**src/rtl/intersection_pkg.sv**
```systemverilog
// Shared encodings and default timing for the intersection controller.
package intersection_pkg;

  // Phase encoding; WALK is the exclusive pedestrian phase with all lamps red.
  typedef enum logic [2:0] {
    NS_GREEN  = 3'd0,
    NS_YELLOW = 3'd1,
    NS_ALLRED = 3'd2,
    EW_GREEN  = 3'd3,
    EW_YELLOW = 3'd4,
    EW_ALLRED = 3'd5,
    WALK      = 3'd6
  } state_t;

  // One-hot lamp encoding, MSB = red.
  typedef logic [2:0] lamp_t;
  localparam lamp_t RED    = 3'b100;
  localparam lamp_t YELLOW = 3'b010;
  localparam lamp_t GREEN  = 3'b001;

  localparam int DEF_T_GREEN_MIN = 8;
  localparam int DEF_T_GREEN_MAX = 20;
  localparam int DEF_T_YELLOW    = 3;
  localparam int DEF_T_ALLRED    = 2;
  localparam int DEF_T_WALK      = 6;
  localparam int DEF_CNT_W       = 8;

  typedef struct packed {
    lamp_t ns;
    lamp_t ew;
    logic  walk;
  } lamps_t;

  // Lamp pattern for a phase; only one approach can ever be non-red.
  function automatic lamps_t decode_lamps(input state_t s);
    lamps_t l;
    l = '{ns: RED, ew: RED, walk: 1'b0};
    case (s)
      NS_GREEN:  l.ns   = GREEN;
      NS_YELLOW: l.ns   = YELLOW;
      EW_GREEN:  l.ew   = GREEN;
      EW_YELLOW: l.ew   = YELLOW;
      WALK:      l.walk = 1'b1;
      default:   l      = '{ns: RED, ew: RED, walk: 1'b0};
    endcase
    return l;
  endfunction

endpackage

```
**src/rtl/phase_timer.sv**
```systemverilog
// Per-phase cycle counter: clears on phase entry, counts up, holds at limit.
module phase_timer #(
  parameter int CNT_W = 8
) (
  input  logic             clk,
  input  logic             reset,
  input  logic             clear,
  input  logic             enable,
  input  logic [CNT_W-1:0] limit,
  output logic [CNT_W-1:0] count,
  output logic             tc
);

  // Count toward limit; clear (phase entry) restarts from zero.
  always_ff @(posedge clk) begin
    if (!reset || clear)
      count <= '0;
    else if (enable && (count < limit))
      count <= count + CNT_W'(1);
  end

  // >= so a limit that drops below the running count still reads as expired.
  assign tc = (count >= limit);

endmodule

```
**src/rtl/intersection_controller.sv**
```systemverilog
// Two-approach traffic controller with exclusive pedestrian walk phase.
module intersection_controller
  import intersection_pkg::*;
#(
  parameter int T_GREEN_MIN = DEF_T_GREEN_MIN,
  parameter int T_GREEN_MAX = DEF_T_GREEN_MAX,
  parameter int T_YELLOW    = DEF_T_YELLOW,
  parameter int T_ALLRED    = DEF_T_ALLRED,
  parameter int T_WALK      = DEF_T_WALK,
  parameter int CNT_W       = DEF_CNT_W
) (
  input  logic       clk,
  input  logic       reset,
  input  logic       car_ns,
  input  logic       car_ew,
  input  logic       ped_req,
  output logic [2:0] ns_light,
  output logic [2:0] ew_light,
  output logic       walk
);

  localparam logic [CNT_W-1:0] LIM_GMIN = CNT_W'(T_GREEN_MIN - 1);
  localparam logic [CNT_W-1:0] LIM_GMAX = CNT_W'(T_GREEN_MAX - 1);
  localparam logic [CNT_W-1:0] LIM_Y    = CNT_W'(T_YELLOW - 1);
  localparam logic [CNT_W-1:0] LIM_AR   = CNT_W'(T_ALLRED - 1);
  localparam logic [CNT_W-1:0] LIM_W    = CNT_W'(T_WALK - 1);

  state_t           state, nxt;
  logic [CNT_W-1:0] count, limit;
  logic             tc, advance;
  logic             ped_pending;
  logic             walk_to_ew;   // WALK exits to EW when NS was the last green

  // Terminal count for the current phase; greens saturate at max-green.
  always_comb begin
    limit = LIM_GMAX;
    case (state)
      NS_GREEN, EW_GREEN:   limit = LIM_GMAX;
      NS_YELLOW, EW_YELLOW: limit = LIM_Y;
      NS_ALLRED, EW_ALLRED: limit = LIM_AR;
      WALK:                 limit = LIM_W;
      default:              limit = LIM_GMAX;
    endcase
  end

  // Phase transitions. A green yields once min-green has elapsed and there is
  // demand, either because its own approach emptied or max-green was hit.
  always_comb begin
    nxt = state;
    case (state)
      NS_GREEN:
        if ((count >= LIM_GMIN) && (car_ew || ped_pending) && (!car_ns || tc))
          nxt = NS_YELLOW;
      NS_YELLOW: if (tc) nxt = NS_ALLRED;
      NS_ALLRED: if (tc) nxt = ped_pending ? WALK : EW_GREEN;
      EW_GREEN:
        if ((count >= LIM_GMIN) && (car_ns || ped_pending) && (!car_ew || tc))
          nxt = EW_YELLOW;
      EW_YELLOW: if (tc) nxt = EW_ALLRED;
      EW_ALLRED: if (tc) nxt = ped_pending ? WALK : NS_GREEN;
      WALK:      if (tc) nxt = walk_to_ew ? EW_GREEN : NS_GREEN;
      default:   nxt = NS_GREEN;
    endcase
  end

  assign advance = (nxt != state);

  phase_timer #(.CNT_W(CNT_W)) u_timer (
    .clk    (clk),
    .reset  (reset),
    .clear  (advance),
    .enable (1'b1),
    .limit  (limit),
    .count  (count),
    .tc     (tc)
  );

  // State register with lamps decoded from the next state so outputs are
  // registered yet always match the current phase.
  always_ff @(posedge clk) begin
    if (!reset) begin
      state    <= NS_GREEN;
      ns_light <= GREEN;
      ew_light <= RED;
      walk     <= 1'b0;
    end else begin
      state                      <= nxt;
      {ns_light, ew_light, walk} <= decode_lamps(nxt);
    end
  end

  // Pedestrian latch: cleared when WALK begins, presses during WALK ignored.
  always_ff @(posedge clk) begin
    if (!reset)
      ped_pending <= 1'b0;
    else if (nxt == WALK && state != WALK)
      ped_pending <= 1'b0;
    else if (ped_req && state != WALK)
      ped_pending <= 1'b1;
  end

  // Remember which approach handed over to WALK so the other one goes next.
  always_ff @(posedge clk) begin
    if (!reset)
      walk_to_ew <= 1'b0;
    else if (state == NS_ALLRED)
      walk_to_ew <= 1'b1;
    else if (state == EW_ALLRED)
      walk_to_ew <= 1'b0;
  end

endmodule
```
**config.mk**
```make
export PLATFORM = asap7
export DESIGN_NAME = intersection_controller
export DESIGN_NICKNAME = d
export VERILOG_FILES = /design/src/rtl/intersection_pkg.sv /design/src/rtl/phase_timer.sv /design/src/rtl/intersection_controller.sv
export SDC_FILE = /design/constraint.sdc
export NUM_CORES = 1
export LEC_CHECK = 0
export BUFFER_PORTS_ARGS = -buffer_cell BUFx2_ASAP7_75t_R
export CORE_ASPECT_RATIO = 1.1
export CORE_MARGIN = 2
export CORE_UTILIZATION = 60
export CORNER = WC
export CTS_BUF_LIST = BUFx16f_ASAP7_75t_R
export DETAILED_ROUTE_END_ITERATION = 7
export GPL_TIMING_DRIVEN = 0
export PLACE_DENSITY = 0.89
export SLEW_MARGIN = 10
export SYNTH_ARGS = -nofsm -noshare
export SYNTH_HDL_FRONTEND = slang
export SYNTH_SLANG_ARGS = --single-unit
export TNS_END_PERCENT = 20
```
**constraint.sdc**
```tcl
# times in ps, capacitances in fF
create_clock -name clk -period 1105 [get_ports clk]
set_input_delay 55.25 -clock clk [delete_from_list [all_inputs] [get_ports clk]]
set_output_delay 55.25 -clock clk [all_outputs]
set_load 2 [all_outputs]
```
**asap7_excerpts/config.mk**
```make
# Some lines of asap7/config.mk
# The design's config.mk overrides what is set with ?=.
export DONT_USE_CELLS          = *x1p*_ASAP7* *xp*_ASAP7*
export DONT_USE_CELLS          += SDF* ICG*
export IO_PLACER_H             ?= M4
export IO_PLACER_V             ?= M5
export MIN_ROUTING_LAYER       ?= M2
export MIN_CLK_ROUTING_LAYER   ?= M4
export MAX_ROUTING_LAYER       ?= M7
```
**asap7_excerpts/tech.lef**
```lef
# Some lines of asap7/lef/asap7_tech_1x_201209.lef
LAYER M1
  TYPE ROUTING ;
  DIRECTION VERTICAL ;
  PITCH 0.036 ;
  WIDTH 0.018 ;
END M1
LAYER M2
  TYPE ROUTING ;
  DIRECTION HORIZONTAL ;
  WIDTH 0.018 ;
  PITCH 0.045 0.036 ;
END M2
LAYER M3
  TYPE ROUTING ;
  DIRECTION VERTICAL ;
  PITCH 0.036 ;
  WIDTH 0.018 ;
END M3
LAYER M4
  TYPE ROUTING ;
  DIRECTION HORIZONTAL ;
  PITCH 0.048 ;
  WIDTH 0.024 ;
END M4
LAYER M5
  TYPE ROUTING ;
  DIRECTION VERTICAL ;
  PITCH 0.048 ;
  WIDTH 0.024 ;
END M5
LAYER M6
  TYPE ROUTING ;
  DIRECTION HORIZONTAL ;
  PITCH 0.064 ;
  WIDTH 0.032 ;
END M6
LAYER M7
  TYPE ROUTING ;
  DIRECTION VERTICAL ;
  PITCH 0.064 ;
  WIDTH 0.032 ;
  TYPE ROUTING ;
  DIRECTION VERTICAL ;
END M7
# Some lines of asap7/lef/asap7sc7p5t_28_R_1x_220121a.lef
SITE asap7sc7p5t
  CLASS CORE ;
  SIZE 0.054 BY 0.270 ;
END asap7sc7p5t
```
**asap7_excerpts/setRC.tcl**
```tcl
# Some lines of asap7/setRC.tcl
# kohm/um and fF/um, for estimates until the routed wires are extracted.
set_layer_rc -layer M2 -resistance 4.62311E-02 -capacitance 1.84542E-01
set_layer_rc -layer M3 -resistance 3.63251E-02 -capacitance 1.53955E-01
set_layer_rc -layer M4 -resistance 2.03083E-02 -capacitance 1.89434E-01
set_layer_rc -layer M5 -resistance 1.93005E-02 -capacitance 1.71593E-01
set_layer_rc -layer M6 -resistance 1.18619E-02 -capacitance 1.76146E-01
set_layer_rc -layer M7 -resistance 1.25311E-02 -capacitance 1.47030E-01
set_wire_rc -signal -resistance 3.23151E-02 -capacitance 1.73323E-01
set_wire_rc -clock -resistance 5.13971E-02 -capacitance 1.44549E-01
```
**asap7_excerpts/cells.lib**
```liberty
/* Parts of the Liberty data used for synthesis and timing (excerpt, values as in the source).
   Cells: for some kinds of gate, the type with the most total area after synthesis (run 1). It also
   covers part of the worst setup path after synthesis (run 1). Delay tables are given for some arcs
   of that path, cut to the rows and columns near its slews and loads. Further tables are examples,
   with their first few index points only. All files have the units and conditions of the first.
   Other cells, attributes and tables are omitted. */
/* asap7/lib/NLDM/asap7sc7p5t_AO_RVT_SS_nldm_211120.lib.gz */
library (asap7sc7p5t_AO_RVT_SS_nldm_211120) {
  delay_model : table_lookup;
  capacitive_load_unit (1,ff);
  leakage_power_unit : "1pW";
  time_unit : "1ps";
  voltage_unit : "1V";
  nom_temperature : 100;
  nom_voltage : 0.63;
  operating_conditions (PVT_0P63V_100C) {
    process : 1;
    temperature : 100;
    voltage : 0.63;
  }
  cell (AO31x2_ASAP7_75t_R) {
    area : 0.23328;
    leakage_power () {
      value : 2994.63;
    }
    pin (Y) {
      direction : output;
      function : "(A1 * A2 * A3) + (B)";
    }
    pin (A1) {
      direction : input;
      capacitance : 1.02485;
    }
    pin (A2) {
      direction : input;
      capacitance : 0.952211;
    }
    pin (A3) {
      direction : input;
      capacitance : 0.942882;
    }
    pin (B) {
      direction : input;
      capacitance : 0.85922;
    }
  }
}
/* asap7/lib/NLDM/asap7sc7p5t_INVBUF_RVT_SS_nldm_220122.lib.gz */
library (asap7sc7p5t_INVBUF_RVT_SS_nldm_211120) {
  lu_table_template (delay_template_7x7_x1) {
    variable_1 : input_net_transition;
    variable_2 : total_output_net_capacitance;
  }
  cell (BUFx6f_ASAP7_75t_R) {
    area : 0.1458;
    pin (Y) {
      direction : output;
      function : "A";
      timing () {
        related_pin : "A";
        timing_sense : positive_unate;
        timing_type : combinational;
        cell_rise (delay_template_7x7_x1) {
          index_1 ("5, 10, 20");
          index_2 ("2.88, 5.76, 11.52");
          values ( \
            "20.5335, 24.3213, 31.0418", \
            "22.4354, 26.2877, 32.9521", \
            "26.0903, 29.8465, 36.5101" \
          );
        }
      }
    }
    pin (A) {
      direction : input;
      capacitance : 1.11924;
    }
  }
}
/* asap7/lib/NLDM/asap7sc7p5t_SEQ_RVT_SS_nldm_220123.lib */
library (asap7sc7p5t_SEQ_RVT_SS_nldm_220123) {
  power_lut_template (passive_power_template_7x1) {
    variable_1 : input_transition_time;
  }
  cell (DFFHQNx1_ASAP7_75t_R) {
    area : 0.2916;
    leakage_power () {
      value : 3148.24;
    }
    pin (QN) {
      direction : output;
      function : "IQN";
    }
    pin (CLK) {
      direction : input;
      capacitance : 0.446638;
      internal_power () {
        when : "(!D * !QN)";
        fall_power (passive_power_template_7x1) {
          index_1 ("5, 10, 20");
          values ( \
            "0.451302, 0.449199, 0.445102" \
          );
        }
      }
    }
    pin (D) {
      direction : input;
      capacitance : 0.524726;
    }
    ff (IQN,IQNN) {
      clocked_on : "CLK";
      next_state : "!D";
    }
  }
}
/* asap7/lib/NLDM/asap7sc7p5t_SIMPLE_RVT_SS_nldm_211120.lib.gz */
library (asap7sc7p5t_SIMPLE_RVT_SS_nldm_211120) {
  lu_table_template (delay_template_7x7_x1) {
    variable_1 : input_net_transition;
    variable_2 : total_output_net_capacitance;
  }
  power_lut_template (power_template_7x7_x1) {
    variable_1 : input_transition_time;
    variable_2 : total_output_net_capacitance;
  }
  cell (AND3x1_ASAP7_75t_R) {
    area : 0.08748;
    leakage_power () {
      value : 1507.8;
    }
    pin (Y) {
      direction : output;
      function : "(A * B * C)";
      internal_power () {
        related_pin : "C";
        rise_power (power_template_7x7_x1) {
          index_1 ("5, 10, 20");
          index_2 ("0.72, 1.44, 2.88");
          values ( \
            "0.080771, 0.0837725, 0.0868587", \
            "0.0788434, 0.0817782, 0.0848613", \
            "0.0761583, 0.0789073, 0.0819242" \
          );
        }
      }
    }
    pin (A) {
      direction : input;
      capacitance : 0.548668;
    }
    pin (B) {
      direction : input;
      capacitance : 0.511133;
    }
    pin (C) {
      direction : input;
      capacitance : 0.510343;
    }
  }
  cell (AND4x2_ASAP7_75t_R) {
    area : 0.11664;
    pin (Y) {
      direction : output;
      function : "(A * B * C * D)";
      timing () {
        related_pin : "A";
        timing_sense : positive_unate;
        timing_type : combinational;
        cell_rise (delay_template_7x7_x1) {
          index_1 ("80, 160");
          index_2 ("1.44, 2.88");
          values ( \
            "68.5383, 75.9417", \
            "85.4302, 93.1015" \
          );
        }
      }
    }
    pin (A) {
      direction : input;
      capacitance : 0.551918;
    }
    pin (B) {
      direction : input;
      capacitance : 0.510145;
    }
    pin (C) {
      direction : input;
      capacitance : 0.506516;
    }
    pin (D) {
      direction : input;
      capacitance : 0.524189;
    }
  }
  cell (NOR3x1_ASAP7_75t_R) {
    area : 0.16038;
    pin (Y) {
      direction : output;
      function : "(!A * !B * !C)";
      timing () {
        related_pin : "B";
        timing_sense : negative_unate;
        timing_type : combinational;
        cell_fall (delay_template_7x7_x1) {
          index_1 ("10, 20, 40");
          index_2 ("0.72, 1.44");
          values ( \
            "15.9995, 19.7316", \
            "19.6017, 23.2629", \
            "26.3265, 30.6084" \
          );
        }
      }
    }
    pin (A) {
      direction : input;
      capacitance : 1.23665;
    }
    pin (B) {
      direction : input;
      capacitance : 1.19875;
    }
    pin (C) {
      direction : input;
      capacitance : 1.15363;
    }
  }
  cell (OR2x2_ASAP7_75t_R) {
    area : 0.08748;
    pin (Y) {
      direction : output;
      function : "(A) + (B)";
      timing () {
        related_pin : "A";
        timing_sense : positive_unate;
        timing_type : combinational;
        cell_rise (delay_template_7x7_x1) {
          index_1 ("40, 80, 160");
          index_2 ("1.44, 2.88");
          values ( \
            "39.2447, 44.5833", \
            "50.5285, 55.9877", \
            "66.483, 72.3108" \
          );
        }
      }
    }
    pin (A) {
      direction : input;
      capacitance : 0.473034;
    }
    pin (B) {
      direction : input;
      capacitance : 0.486821;
    }
  }
}
```
# Yosys cells after proc, flatten, opt, wreduce, memory -nomap -nowiden
# Cells that the tools add are included.
# op_classes
addsub,1
multipliers,0
div,0
n_lt_le_gt_ge,3
eq_ne,12
shifts,0
n_mux,17
n_bitwise,1
reduce_logical,20
# ops
cell,n
2-to-1 mux 3 bit,9
case mux 3 bit (7 select lines),1
"== test 3 bit, second input constant",5
case mux 5 bit (3 select lines),1
case mux 3 bit (2 select lines),2
"== test 3 x 2 -> 1 bit, second input constant",3
"adder 8 x 1 -> 8 bit, second input constant",1
"greater-or-equal comparator 8 x 3 -> 1 bit, second input constant",1
greater-or-equal comparator 8 x 5 -> 1 bit,1
less-than comparator 8 x 5 -> 1 bit,1
"== test 3 x 1 -> 1 bit, second input constant",2
logical AND 1 bit,6
logical NOT 3 bit,2
OR reduction 2 bit,3
logical OR 1 bit,5
logical NOT 1 bit,3
2-to-1 mux 1 bit,3
inequality test 3 bit,1
"inequality test 3 bit, second input constant",1
2-to-1 mux 2 bit,1
nonzero test 2 bit,1
NOT 1 bit,1
# word_totals
ff_bits,20
latchBits,0
ram_bits,0
romBits,0
inputBits,5
out_inout_bits,7
memories,0

# Depth between registers and ports, before layout
# Gate-level depths: netlist (run 1).
# depth
ltp_word,11
ltp_mapped,12
mapped_depth_nobuf,9

# Modules after synthesis
# From an unflattened synthesis (run 1), not the netlist that was laid out.
# hier_totals
hier_cells,166
hier_area_um2,20.120
# by_module_without_submodules
mod,n_inst,cells_each,area_per_inst_um2
intersection_controller,1,93,11.270
phase_timer,1,73,8.850

# Worst setup path before layout (run 1)
# No wires, ideal clock.
# synth_timing
path_type,flip-flop to flip-flop
start,reg u_timer.count[1]
end,reg u_timer.count[1]
setup_ps,30.0
t_arrival_ps,580.5
required_ps,1075.0
path_slack_ps,494.5
stages_incl_launch_ff,11
path_buffers,1
path_cell_list,DFFHQNx1 OR2x2 OA31x2 AND3x1 AND4x2 OA21x2 BUFx6f NOR3x1 OR4x1 AOI221x1 AND4x2
# synth_between
elab_chain_len,7
elab_cells_between_ends,20
cone_classes,add/sub: 1; order compare: 3; eq/ne: 1; mux: 8; reduce/logical: 7
# synth_rtl
element,line_no,source
from (decl),phase_timer.sv:10,"output logic [CNT_W-1:0] count,"
from (signal assigned),phase_timer.sv:19,count <= count + CNT_W'(1);
greater-or-equal comparator 8 x 3 -> 1 bit / greater-or-equal comparator 8 x 5 -> 1 bit (equally long branches),"intersection_controller.sv:52, intersection_controller.sv:57, phase_timer.sv:23",
"logical AND 1 bit, or another cell as far along",intersection_controller.sv:57,if ((count >= LIM_GMIN) && (car_ns || ped_pending) && (!car_ew || tc))
logical AND 1 bit (on tied branches),"intersection_controller.sv:57, intersection_controller.sv:52",
2-to-1 mux 3 bit (on tied branches),"intersection_controller.sv:57, intersection_controller.sv:52",
case mux 3 bit (7 select lines),intersection_controller.sv:50,case (state)
inequality test 3 bit,intersection_controller.sv:66,assign advance = (nxt != state);
logical OR 1 bit,phase_timer.sv:16,if (!reset || clear)
# Parallel ways exist; a longest one is shown, timed or not.
# A chain may end at the register's enable or synchronous reset.

# Final worst setup path (run 1)
# layout_timing
start,reg state[0]
end,reg u_timer.count[1]
# layout_between
elab_chain_len,10
elab_cells_between_ends,26
cone_classes,order compare: 2; eq/ne: 7; mux: 9; reduce/logical: 8
# layout_rtl
element,line_no,source
from (decl),intersection_controller.sv:28,"state_t state, nxt;"
from (signal assigned),intersection_controller.sv:87,state <= nxt;
"== test 3 x 2 -> 1 bit, or another cell as far along","intersection_controller.sv:37, intersection_controller.sv:50",
OR reduction 2 bit,intersection_controller.sv:37,case (state)
case mux 5 bit (3 select lines),intersection_controller.sv:37,
greater-or-equal comparator 8 x 5 -> 1 bit,phase_timer.sv:23,assign tc = (count >= limit);
logical OR 1 bit (on tied branches),"intersection_controller.sv:57, intersection_controller.sv:52",
logical AND 1 bit (on tied branches),"intersection_controller.sv:57, intersection_controller.sv:52",
2-to-1 mux 3 bit (on tied branches),"intersection_controller.sv:57, intersection_controller.sv:52",
case mux 3 bit (7 select lines),intersection_controller.sv:50,
inequality test 3 bit,intersection_controller.sv:66,
logical OR 1 bit,phase_timer.sv:16,
# Parallel ways exist; a longest one is shown, timed or not.

# Cells and area after synthesis (run 1), for the excerpt's cell types
# synth_cell_usage
cell_type,n,total_area_um2
DFFHQNx1,20,5.832
AND3x1,17,1.487
AO31x2,4,0.933
AND4x2,3,0.350
BUFx6f,2,0.292
OR2x2,3,0.262
NOR3x1,1,0.160
other types (35),116,11.693
all cells,166,21.010

# Slew, load and delay along the worst setup path after synthesis (run 1)
# No wires, ideal clock.
# synth_path_start
path_type,flip-flop to flip-flop
launch_clk_at_ps,0.0
# synth_arcs
cell_type,arc,edges,in_slew_ps,fanout,output_load_fF,arc_delay_ps,out_arrival_ps
DFFHQNx1,CLK to QN,rise to rise,0.0,7,4.49,99.1,99.1
OR2x2,A to Y,rise to rise,80.3,1,0.47,46.9,146.0
OA31x2,B1 to Y,rise to rise,13.7,2,1.45,42.5,188.5
AND3x1,C to Y,rise to rise,22.8,3,1.45,43.9,232.4
AND4x2,C to Y,rise to rise,30.1,6,4.00,68.9,301.3
OA21x2,A1 to Y,rise to rise,44.5,1,1.12,41.6,342.9
BUFx6f,A to Y,rise to rise,17.6,8,5.41,28.5,371.5
NOR3x1,B to Y,rise to fall,19.1,2,1.04,20.9,392.4
OR4x1,D to Y,fall to fall,26.0,1,0.78,61.2,453.6
AOI221x1,B2 to Y,fall to rise,23.4,8,4.27,58.2,511.7
AND4x2,A to Y,rise to rise,103.5,1,0.52,68.7,580.5
# synth_path_end
t_arrival_ps,580.5
required_ps,1075.0
path_slack_ps,494.5

==> flow_metrics.tcl, run 1 <==
set metrics [dict create \
    ys.flop_type "DFFHQNx1" \
    slew_viol_final 0 \
    synth-seq-cells 20 \
    async_reset_ff_share_pct 0 \
    hold_buffers 0 \
    antenna_left 0 \
    globalRoutem4Util_pct 1.77 \
    cts_sinks 20 \
    syn_area_um2 21.0 \
    status "complete, no violations" \
    gp_congestion 0.495 \
    synthCells 166 \
    grt_overflow 0 \
    ys_seq_area_share_pct 27.8 \
    drt-pass1-iter-count 2 \
    power.density_nw_per_um2 2170 \
    dieArea_um2 98.4 \
    grt_use_m2_pct 10.3 \
    crit_buf_inv 1 \
    initialDrtViolationCount 31 \
    m4_length_um 46 \
    pin_count 12 \
    core-area_um2 33.0 \
    ir_worst_vdd_v 0.00190 \
    portBuffers 11 \
    root_buffer "BUFx16f" \
    cp_max_fo 8 \
    clock_skew_ps 2.16 \
    critical-path-top-delay-family "compound AO/OA/AOI/OAI gates" \
    grt_max_degree 11 \
    nets 187 \
    setup_tns_ps 0 \
    rsz0062_at_grt "false" \
    clock_path_buffers 2 \
    path_cells "INVx1 > OA31x2 > AO21x1 > AND4x2 > AO221x2 > AOI221x1 > AO21x1 > AOI221x1 > AND4x2" \
    syn_nets 171 \
    grt_pass1_wl_um 657 \
    clk-insertion-delay-late_ps 51 \
    layout-drive-gt1-share_pct 36.7 \
    max_cap_violations 0 \
    cts_tree "done" \
    crit_type "reg -> reg" \
    cp-end-kind "flop" \
    htreeDepth 1 \
    slowest_delay_ps 95 \
    drc_errors 0 \
    worstPathArrival_ps 699 \
    tightest_slew_ps 146 \
    min_path_type "in -> reg" \
    fp.dieW_um 9.64 \
    dp_hpwl_um 311 \
    detail_route.wl_per_cell_um 1.80 \
    ys_types 42 \
    vias_per_cell 6.88 \
    relSlewSlack_pct 54.5 \
    critPathSlowestCell "DFFHQNx1" \
    m3_length_um 213 \
    layout_commonest_cell "INVx1" \
    n_antenna_cell 0 \
    cts_setup_buffers 0 \
    grt_pass1_vias 1452 \
    setup_viol 0 \
    use_m3_pct 11.8 \
    start_util_pct 63.6 \
    cts-resized-gates 0 \
    period_needed_ps 668 \
    cts_made_buffers 3 \
    vias 1541 \
    grt.busiest_layer "M3" \
    fin_crit_sh_pct 60.4 \
    synth.avg_cell_area_um2 0.127 \
    rows 22 \
    grt_use_total_pct 5.26 \
    clk_pin_slew_ps 14 \
    area_delta_synth_final_pct 14.5 \
    startpoint_type "flop" \
    finalHoldViolations 0 \
    final_cell_mix "INVx1 (21), DFFHQNx1 (20), AND3x1 (17)" \
    final_core_util_pct 72.8 \
    max_freq_mhz 1500 \
    die_y_um 10.2 \
    leakage_nw 336 \
    ys_warn_count 1 \
    wirelength_m2_um 134 \
    critPathRequiredTime_ps 1136 \
    wl_um 403 \
]
## logic make-up (layout without fill, tap and decap cells)
kind of cell    Yosys count  after routing  share of synthesized area [%]
compound gates           41             41                           27.7
buf+inv                  31             45                           9.02
simple gates             70             70                           32.5
xor+xnor                  4              4                           3.05
flops                    20             20                           27.8
## sequential cells by signal, indices dropped and copies added (netlist names)
signal,cells
ns_light,3
ped_pending,1
u_timer.count,8
state,3
walk,1
walk_to_ew,1
ew_light,3
## worst reg2reg max path, stage delays in order, from the launching register on
cell and delay [ps]:
DFFHQNx1 95, INVx1 59, OA31x2 64, AO21x1 38
AND4x2 73, AO221x2 68, AOI221x1 50, AO21x1 47
AOI221x1 75, AND4x2 79
## per-layer routing
metal / part of all wire [%] / vias up
M7: 0 / -
M6: 0 / 0
M5: 2.0 / 0
M4: 11 / 6
M3: 53 / 106
M2: 33 / 810
M1: - / 619
## per-stage QoR
step / hold WS, ps / instance area [um2] / power [mW] / setup slack [ps] / cells
after detailed placement: 93.2 / 23.1 / 0.0318 / 442 / 221
after CTS: 64.2 / 24.1 / 0.0524 / 443 / 224
after floorplan: 87.1 / 21.0 / 0.0302 / 495 / 166
after global placement: 90.0 / 23.1 / 0.0315 / 443 / 221
after global routing: 64.2 / 24.1 / 0.0537 / 419 / 224
final: 64.4 / 24.1 / 0.0522 / 437 / 224
## area by class of cell
cell class / instances / area (um2)
Inverter: 22 / 0.977
Buffer: 9 / 0.919
Timing Repair Buffer: 11 / 0.802
Fill cell: 169 / 8.98
Clock buffer: 3 / 0.962
Multi-Input combinational cell: 115 / 13.3
Sequential cell: 20 / 5.83
Tap cell: 44 / 1.28
## cell usage after synthesis (2+ instances only)
| cell type | instances | area (um2) |
|---|---|---|
| INVx1 | 21 | 0.919 |
| DFFHQNx1 | 20 | 5.83 |
| AND3x1 | 17 | 1.49 |
| AND2x2 | 11 | 0.962 |
| AO21x1 | 8 | 0.700 |
| OR3x1 | 8 | 0.700 |
| NAND2x1 | 7 | 0.612 |
| OA21x2 | 6 | 0.612 |
| NOR2x1 | 5 | 0.437 |
| OR4x1 | 5 | 0.510 |
| AO31x2 | 4 | 0.933 |
| AOI221x1 | 4 | 0.816 |
| OAI21x1 | 4 | 0.467 |
| AND4x2 | 3 | 0.350 |
| BUFx2 | 3 | 0.219 |
| OR2x2 | 3 | 0.262 |
| AND3x2 | 2 | 0.204 |
| AND4x1 | 2 | 0.204 |
| AO22x1 | 2 | 0.262 |
| AO32x1 | 2 | 0.233 |
| AOI21x1 | 2 | 0.233 |
| BUFx3 | 2 | 0.175 |
| BUFx6f | 2 | 0.292 |
| NAND3x1 | 2 | 0.321 |
| OA31x2 | 2 | 0.437 |
| XNOR2x2 | 2 | 0.321 |
| XOR2x2 | 2 | 0.321 |
## final timing paths
kind | start | endpoint | slack [ps] | depth (start not counted)
setup reg to reg | state[0]$_SDFF_PN0_ | u_timer.count[1]$_SDFFE_PP0N_ | 437 | 9
setup / recovery | state[0]$_SDFF_PN0_ | u_timer.count[1]$_SDFFE_PP0N_ | 437 | 9
hold reg to reg | u_timer.count[7]$_SDFFE_PP0N_ | u_timer.count[7]$_SDFFE_PP0N_ | 94 | 2
hold / removal | ped_req | ped_pending$_SDFFE_PP0P_ | 64 | 3
## power by group
part	internal [mW]	total, mW	switching, mW
sequential	0.0186	0.0194	0.000794
combinational	0.00560	0.0121	0.00623
clock	0.0147	0.0207	0.00602
Note: power is estimated with default switching activity, not from simulation.
==> inputs of run 2 (changes only) <==
- ABC_AREA: not set -> 1
- clock period: 1105 -> 670 ps (I/O delays scaled with it)
==> run 2 against run 1 <==
Effect of this change:
- die area increased by 1.7%
- highest routed layer unchanged
- clock skew increased by 0.61 ps
- register-to-register slack got worse by 400 ps
- power increased by 39%
==> flow_metrics.tcl, run 2 <==
set metrics [dict create \
    leakage_nw 363 \
    finalHoldViolations 0 \
    synth.area.top_cells "DFFHQNx1 (27%), NOR3x2 (11%), OAI21x1 (8.1%), AOI21x1 (7.0%), NAND2x1 (6.1%)" \
    yosysMostFrequentCell "INVx1" \
    yosysTopAreaCell "DFFHQNx1" \
    place_ws_ps 40.5 \
    drt-pass1-iter-count 2 \
    max_cap_violations 0 \
    slew_viol_final 0 \
    detail_route.wl_per_cell_um 1.50 \
    tightest_slew_ps 97.6 \
    hold_buffers 0 \
    start_util_pct 64.8 \
    syn_area_um2 21.6 \
    grt_overflow 0 \
    ys.flop_type "DFFHQNx1" \
    grt_use_total_pct 4.33 \
    m4_length_um 23 \
    initialDrtViolationCount 25 \
    vias_per_cell 5.79 \
    antenna_left 0 \
    dp_hpwl_um 265 \
    status "complete, no violations" \
    p_total_uw 72.6 \
    syn_nets 165 \
    period_needed_ps 635 \
    root_buffer "BUFx16f" \
    pin_count 12 \
    area_delta_synth_final_pct 14.1 \
    wirelength_m2_um 122 \
    rows 22 \
    fin_crit_sh_pct 94.9 \
    nets 180 \
    clk_pin_slew_ps 16 \
    setup_viol 0 \
    design_area_um2 24.7 \
    ys_seq_area_share_pct 27.0 \
    core-area_um2 33.4 \
    critPathRequiredTime_ps 699 \
    final_cell_mix "INVx1 (22), DFFHQNx1 (20), NAND2x1 (15), OAI21x1 (15), AOI21x1 (13)" \
    clock_skew_ps 2.78 \
    grt_max_degree 13 \
    m3_length_um 171 \
    gp_congestion 0.516 \
    largest_reg_flops 8 \
    drc_errors 0 \
    place_area_um2 23.6 \
    fp.dieW_um 9.72 \
    synthCells 160 \
    grt_pass1_vias 1293 \
    multi_input_area_um2 13.0 \
    yosys.area.top_type_share_pct 27.0 \
    cp_max_fo 10 \
    relSlewSlack_pct 69.5 \
    ys_warn_count 1 \
    crit_type "reg -> reg" \
    n_antenna_cell 0 \
    fill_cells 161 \
    wl_um 327 \
    portBuffers 10 \
    max_freq_mhz 1570 \
    cts_setup_buffers 0 \
    grt_pass1_wl_um 576 \
    seq_area_um2 5.83 \
    cts_sinks 20 \
    layout_commonest_cell "INVx1" \
    htreeDepth 1 \
    clk-insertion-delay-late_ps 52 \
    synth-seq-cells 20 \
    layout_setup_ws_ps 34.5 \
    regMostFlops "u_timer.count" \
    synth.avg_cell_area_um2 0.135 \
    cp-end-kind "flop" \
    vias 1263 \
    async_reset_ff_share_pct 0 \
    layout-drive-gt1-share_pct 34.5 \
    cts-resized-gates 0 \
    power.density_nw_per_um2 2940 \
    cts_made_buffers 3 \
    rsz0062_at_grt "false" \
    synthTopCellsByCount "INVx1 (22), DFFHQNx1 (20), NAND2x1 (15), OAI21x1 (15), AOI21x1 (13)" \
    cts_tree "done" \
    min_path_type "in -> reg" \
    worstPathArrival_ps 664 \
    ys_types 28 \
    dieArea_um2 100 \
    ir_worst_vdd_v 0.00331 \
    startpoint_type "flop" \
    clock_path_buffers 2 \
    worst_hold_slack_ps 30.8 \
    die_y_um 10.3 \
    setup_tns_ps 0 \
]
[run 2: worst max-delay path, stage by stage (launching register included)]
cell	delay [ps]
DFFHQNx1	87
BUFx12f	38
INVx6	16
NOR2x2	19
AOI21x1	30
INVx2	28
NOR2x2	21
OAI21x1	40
AOI21x1	40
BUFx6f	44
NOR2x2	22
OAI21x1	25
AOI21x1	40
NOR2x2	40
NOR2x1	24
OAI21x1	25
BUFx12f	41
NOR3x2	21
[run 2: where the power goes]
| group | total [mW] | switching, mW | internal [mW] | leakage [nW] |
|---|---|---|---|---|
| clock | 0.0358 | 0.0110 | 0.0247 | 22.3 |
| sequential | 0.0297 | 0.000771 | 0.0288 | 53.1 |
| combinational | 0.00714 | 0.00371 | 0.00314 | 288 |
| total | 0.0726 | 0.0155 | 0.0567 | 363 |
[run 2: layout make-up]
class                           count  area share (%)
Sequential cell                    20            23.7
Clock inverter                      1           0.296
Multi-Input combinational cell    105            52.9
Tap cell                           44            5.20
Inverter                           27            5.62
Timing Repair Buffer               10            2.96
Buffer                              8            5.44
Clock buffer                        3            3.90
[run 2: path summary, 6_finish.rpt]
path,startpoint,to,slack [ps],cells after the start
max,state[1]$_SDFF_PN0_,u_timer.count[7]$_SDFFE_PP0N_,35,17
min,reset,ped_pending$_SDFFE_PP0P_,31,2
max reg2reg,state[1]$_SDFF_PN0_,u_timer.count[7]$_SDFFE_PP0N_,35,17
min reg2reg,u_timer.count[5]$_SDFFE_PP0N_,u_timer.count[5]$_SDFFE_PP0N_,95,1
[run 2: kinds of logic (layout without fill, tap and decap cells)]
group           after synthesis  after routing  share of synthesized area, %
xor+xnor                      3              3                          2.23
compound gates               38             38                          19.9
simple gates                 64             64                          38.3
buf+inv                      35             49                          12.6
flops                        20             20                          27.0
[run 2: routing by layer]
| layer | track usage (%) | part of all wire (%) |
|---|---|---|
| M2 | 8.84 | 37 |
| M6 | 0 | 0 |
| M7 | 0 | 0 |
| M3 | 8.76 | 52 |
| M5 | 1.59 | 2.8 |
| M4 | 1.77 | 7.0 |
[run 2: per-stage QoR]
stage          cells  util [%]
2_1_floorplan    160         -
3_3_place_gp     214      70.8
3_5_place_dp     214      70.8
4_1_cts          218      73.9
5_1_grt          218      73.9
6_report         218      73.9
==> inputs of run 3 (changes only) <==
- SYNTH_HIERARCHICAL: not set -> 1
- SYNTH_MINIMUM_KEEP_SIZE: not set -> 0
- clock period: 670 -> 756 ps (I/O delays scaled with it)
==> run 3 against run 2 <==
Effect of this change:
- synthesized area rose by 31%
- power fell by 11%
- die area rose by 18%
- global-route usage rose by 0.58 points
- cell count rose by 52%
- clock-buffer cell count did not move
- largest cell class unchanged
- maximum frequency fell by 13%
- highest routed layer unchanged
- sequential share of layout area fell by 6.6 points
- final area rose by 39%
- combinational power fell by 3.4%
==> flow_metrics.tcl, run 3 <==
set metrics [dict create \
    ir_worst_vdd_v 0.00135 \
    fp.dieW_um 10.5 \
    synth.area.top_cells "DFFHQNx1 (21%), OAI21x1 (8.2%), NOR2x1 (8.0%), NAND3x1 (7.9%), AOI21x1 (7.8%)" \
    cp-end-kind "flop" \
    antenna_left 0 \
    cts_made_buffers 3 \
    area_delta_synth_final_pct 20.8 \
    grt_pass1_wl_um 765 \
    dieArea_um2 118 \
    start_util_pct 62.2 \
    cts_tree "done" \
    ys.flop_type "DFFHQNx1" \
    cp_max_fo 8 \
    dp_hpwl_um 343 \
    period_needed_ps 733 \
    htreeDepth 1 \
    min_path_type "in -> reg" \
    pin_count 12 \
    yosysMostFrequentCell "INVx1" \
    synth.avg_cell_area_um2 0.121 \
    tightest_slew_ps 88.8 \
    finalHoldViolations 0 \
    layout-drive-gt1-share_pct 36.8 \
    yosysTopAreaCell "DFFHQNx1" \
    clock_skew_ps 2.55 \
    status "complete, no violations" \
    nets 286 \
    crit_type "reg -> reg" \
    synthCells 234 \
    initialDrtViolationCount 8 \
    syn_area_um2 28.3 \
    worstPathArrival_ps 762 \
    grt_overflow 0 \
    grt_max_degree 13 \
    layout_commonest_cell "INVx1" \
    fin_crit_sh_pct 97.0 \
    die_y_um 11.2 \
    grt_use_total_pct 4.91 \
    critPathRequiredTime_ps 785 \
    drc_errors 0 \
    setup_tns_ps 0 \
    ys_warn_count 33 \
    synth-seq-cells 20 \
    fill_cells 232 \
    regMostFlops "u_timer/count" \
    root_buffer "BUFx16f" \
    async_reset_ff_share_pct 0 \
    max_cap_violations 0 \
    ys_seq_area_share_pct 20.6 \
    startpoint_type "flop" \
    hold_buffers 0 \
    clock_path_buffers 2 \
    drt-pass1-iter-count 3 \
    synthTopCellsByCount "INVx1 (32), NOR2x1 (26), NAND2x1 (24)" \
    critPathSlowestCell "DFFHQNx1" \
    max_freq_mhz 1360 \
    clk-insertion-delay-late_ps 51 \
    crit_top_cell "NAND2x1" \
    rows 26 \
    setup_viol 0 \
    core-area_um2 45.5 \
    slew_viol_final 0 \
    p_total_uw 64.8 \
    n_antenna_cell 0 \
    portBuffers 11 \
    vias 1840 \
    cts_sinks 20 \
    largest_reg_flops 8 \
    relSlewSlack_pct 72.3 \
    yosys.area.top_type_share_pct 20.6 \
    gp_congestion 0.533 \
    leakage_nw 496 \
    clk_pin_slew_ps 15 \
    final_cell_mix "INVx1 (29), BUFx2 (28), NOR2x1 (25)" \
    wl_um 457 \
    ys_types 33 \
    power.density_nw_per_um2 1900 \
    slowest_delay_ps 78 \
    vias_per_cell 5.54 \
    detail_route.wl_per_cell_um 1.38 \
    grt_pass1_vias 1849 \
]
## run 3: kinds of logic (layout without fill, tap and decap cells)
logic type             Yosys count  in the layout  share of synthesized area [%]
buffers and inverters           58             91                           14.9
other                            2             15                          0.309
AO/OA/AOI/OAI                   46             46                           18.8
flip-flops                      20             20                           20.6
AND/OR/NAND/NOR                 91             91                           35.7
XOR/XNOR                        17             17                           9.64
## run 3: timing repair
action,4_1_cts,5_1_grt
pin swaps,5,10
setup buffers,11,7
setup endpoints to repair,8,8
resized for setup,0,4
## run 3: final cells by class
class,instances,area [um2],area share [%]
Clock inverter,1,0.0729,0.213
Buffer,15,2.19,6.40
Clock buffer,3,0.962,2.82
Sequential cell,20,5.83,17.1
Inverter,43,2.45,7.17
Tap cell,52,1.52,4.44
Tie cell,15,0.656,1.92
Multi-Input combinational cell,154,18.4,53.8
Timing Repair Buffer,29,2.13,6.23
## run 3: metrics by stage
step	util, %	instances	worst slack [ps]	hold WS [ps]	cell area [um2]
3_3_place_gp	69.7	310	-37.9	94.9	31.7
6_report	75.1	332	23.0	40.6	34.2
4_1_cts	73.8	325	7.57	40.0	33.6
2_1_floorplan	-	247	0.331	64.1	29.4
5_1_grt	75.1	332	-2.93	41.4	34.2
3_5_place_dp	69.7	310	-40.6	95.9	31.7
## run 3: report_power, final
group / internal (mW) / switching (mW)
sequential: 0.0252 / 0.000220
combinational: 0.00275 / 0.00373
clock: 0.0219 / 0.0104
## run 3: worst max-delay path: cells and delay by family (launching register included)
family	cells	cell delay, ps
buffers and inverters	8	184
and+or+nand+nor	11	255
xor gates and xnor gates	1	44
AOI/OAI and AO/OA	6	144
DFF	1	78
## run 3: worst paths after layout
check / from / endpoint / slack (ps) / depth (start not counted)
worst min-delay path: ped_req / ped_pending$_SDFFE_PP0P_ / 41 / 3
worst max-delay path: state[0]$_SDFF_PN0_ / u_timer/count[3]$_SDFFE_PP0P_ / 23 / 26
worst min register to register: u_timer/count[7]$_SDFFE_PP0P_ / u_timer/count[7]$_SDFFE_PP0P_ / 102 / 2
worst max register to register: state[0]$_SDFF_PN0_ / u_timer/count[3]$_SDFFE_PP0P_ / 23 / 26
## run 3: layer usage
layer / up-vias / global-route usage [%] / wire length (um)
M6: 0 / 0 / 0
M3: 39 / 11.5 / 264
M5: 0 / 1.24 / 14
M7: - / 0 / 0
M4: 13 / 1.33 / 17
M1: 791 / - / -
M2: 997 / 9.28 / 160
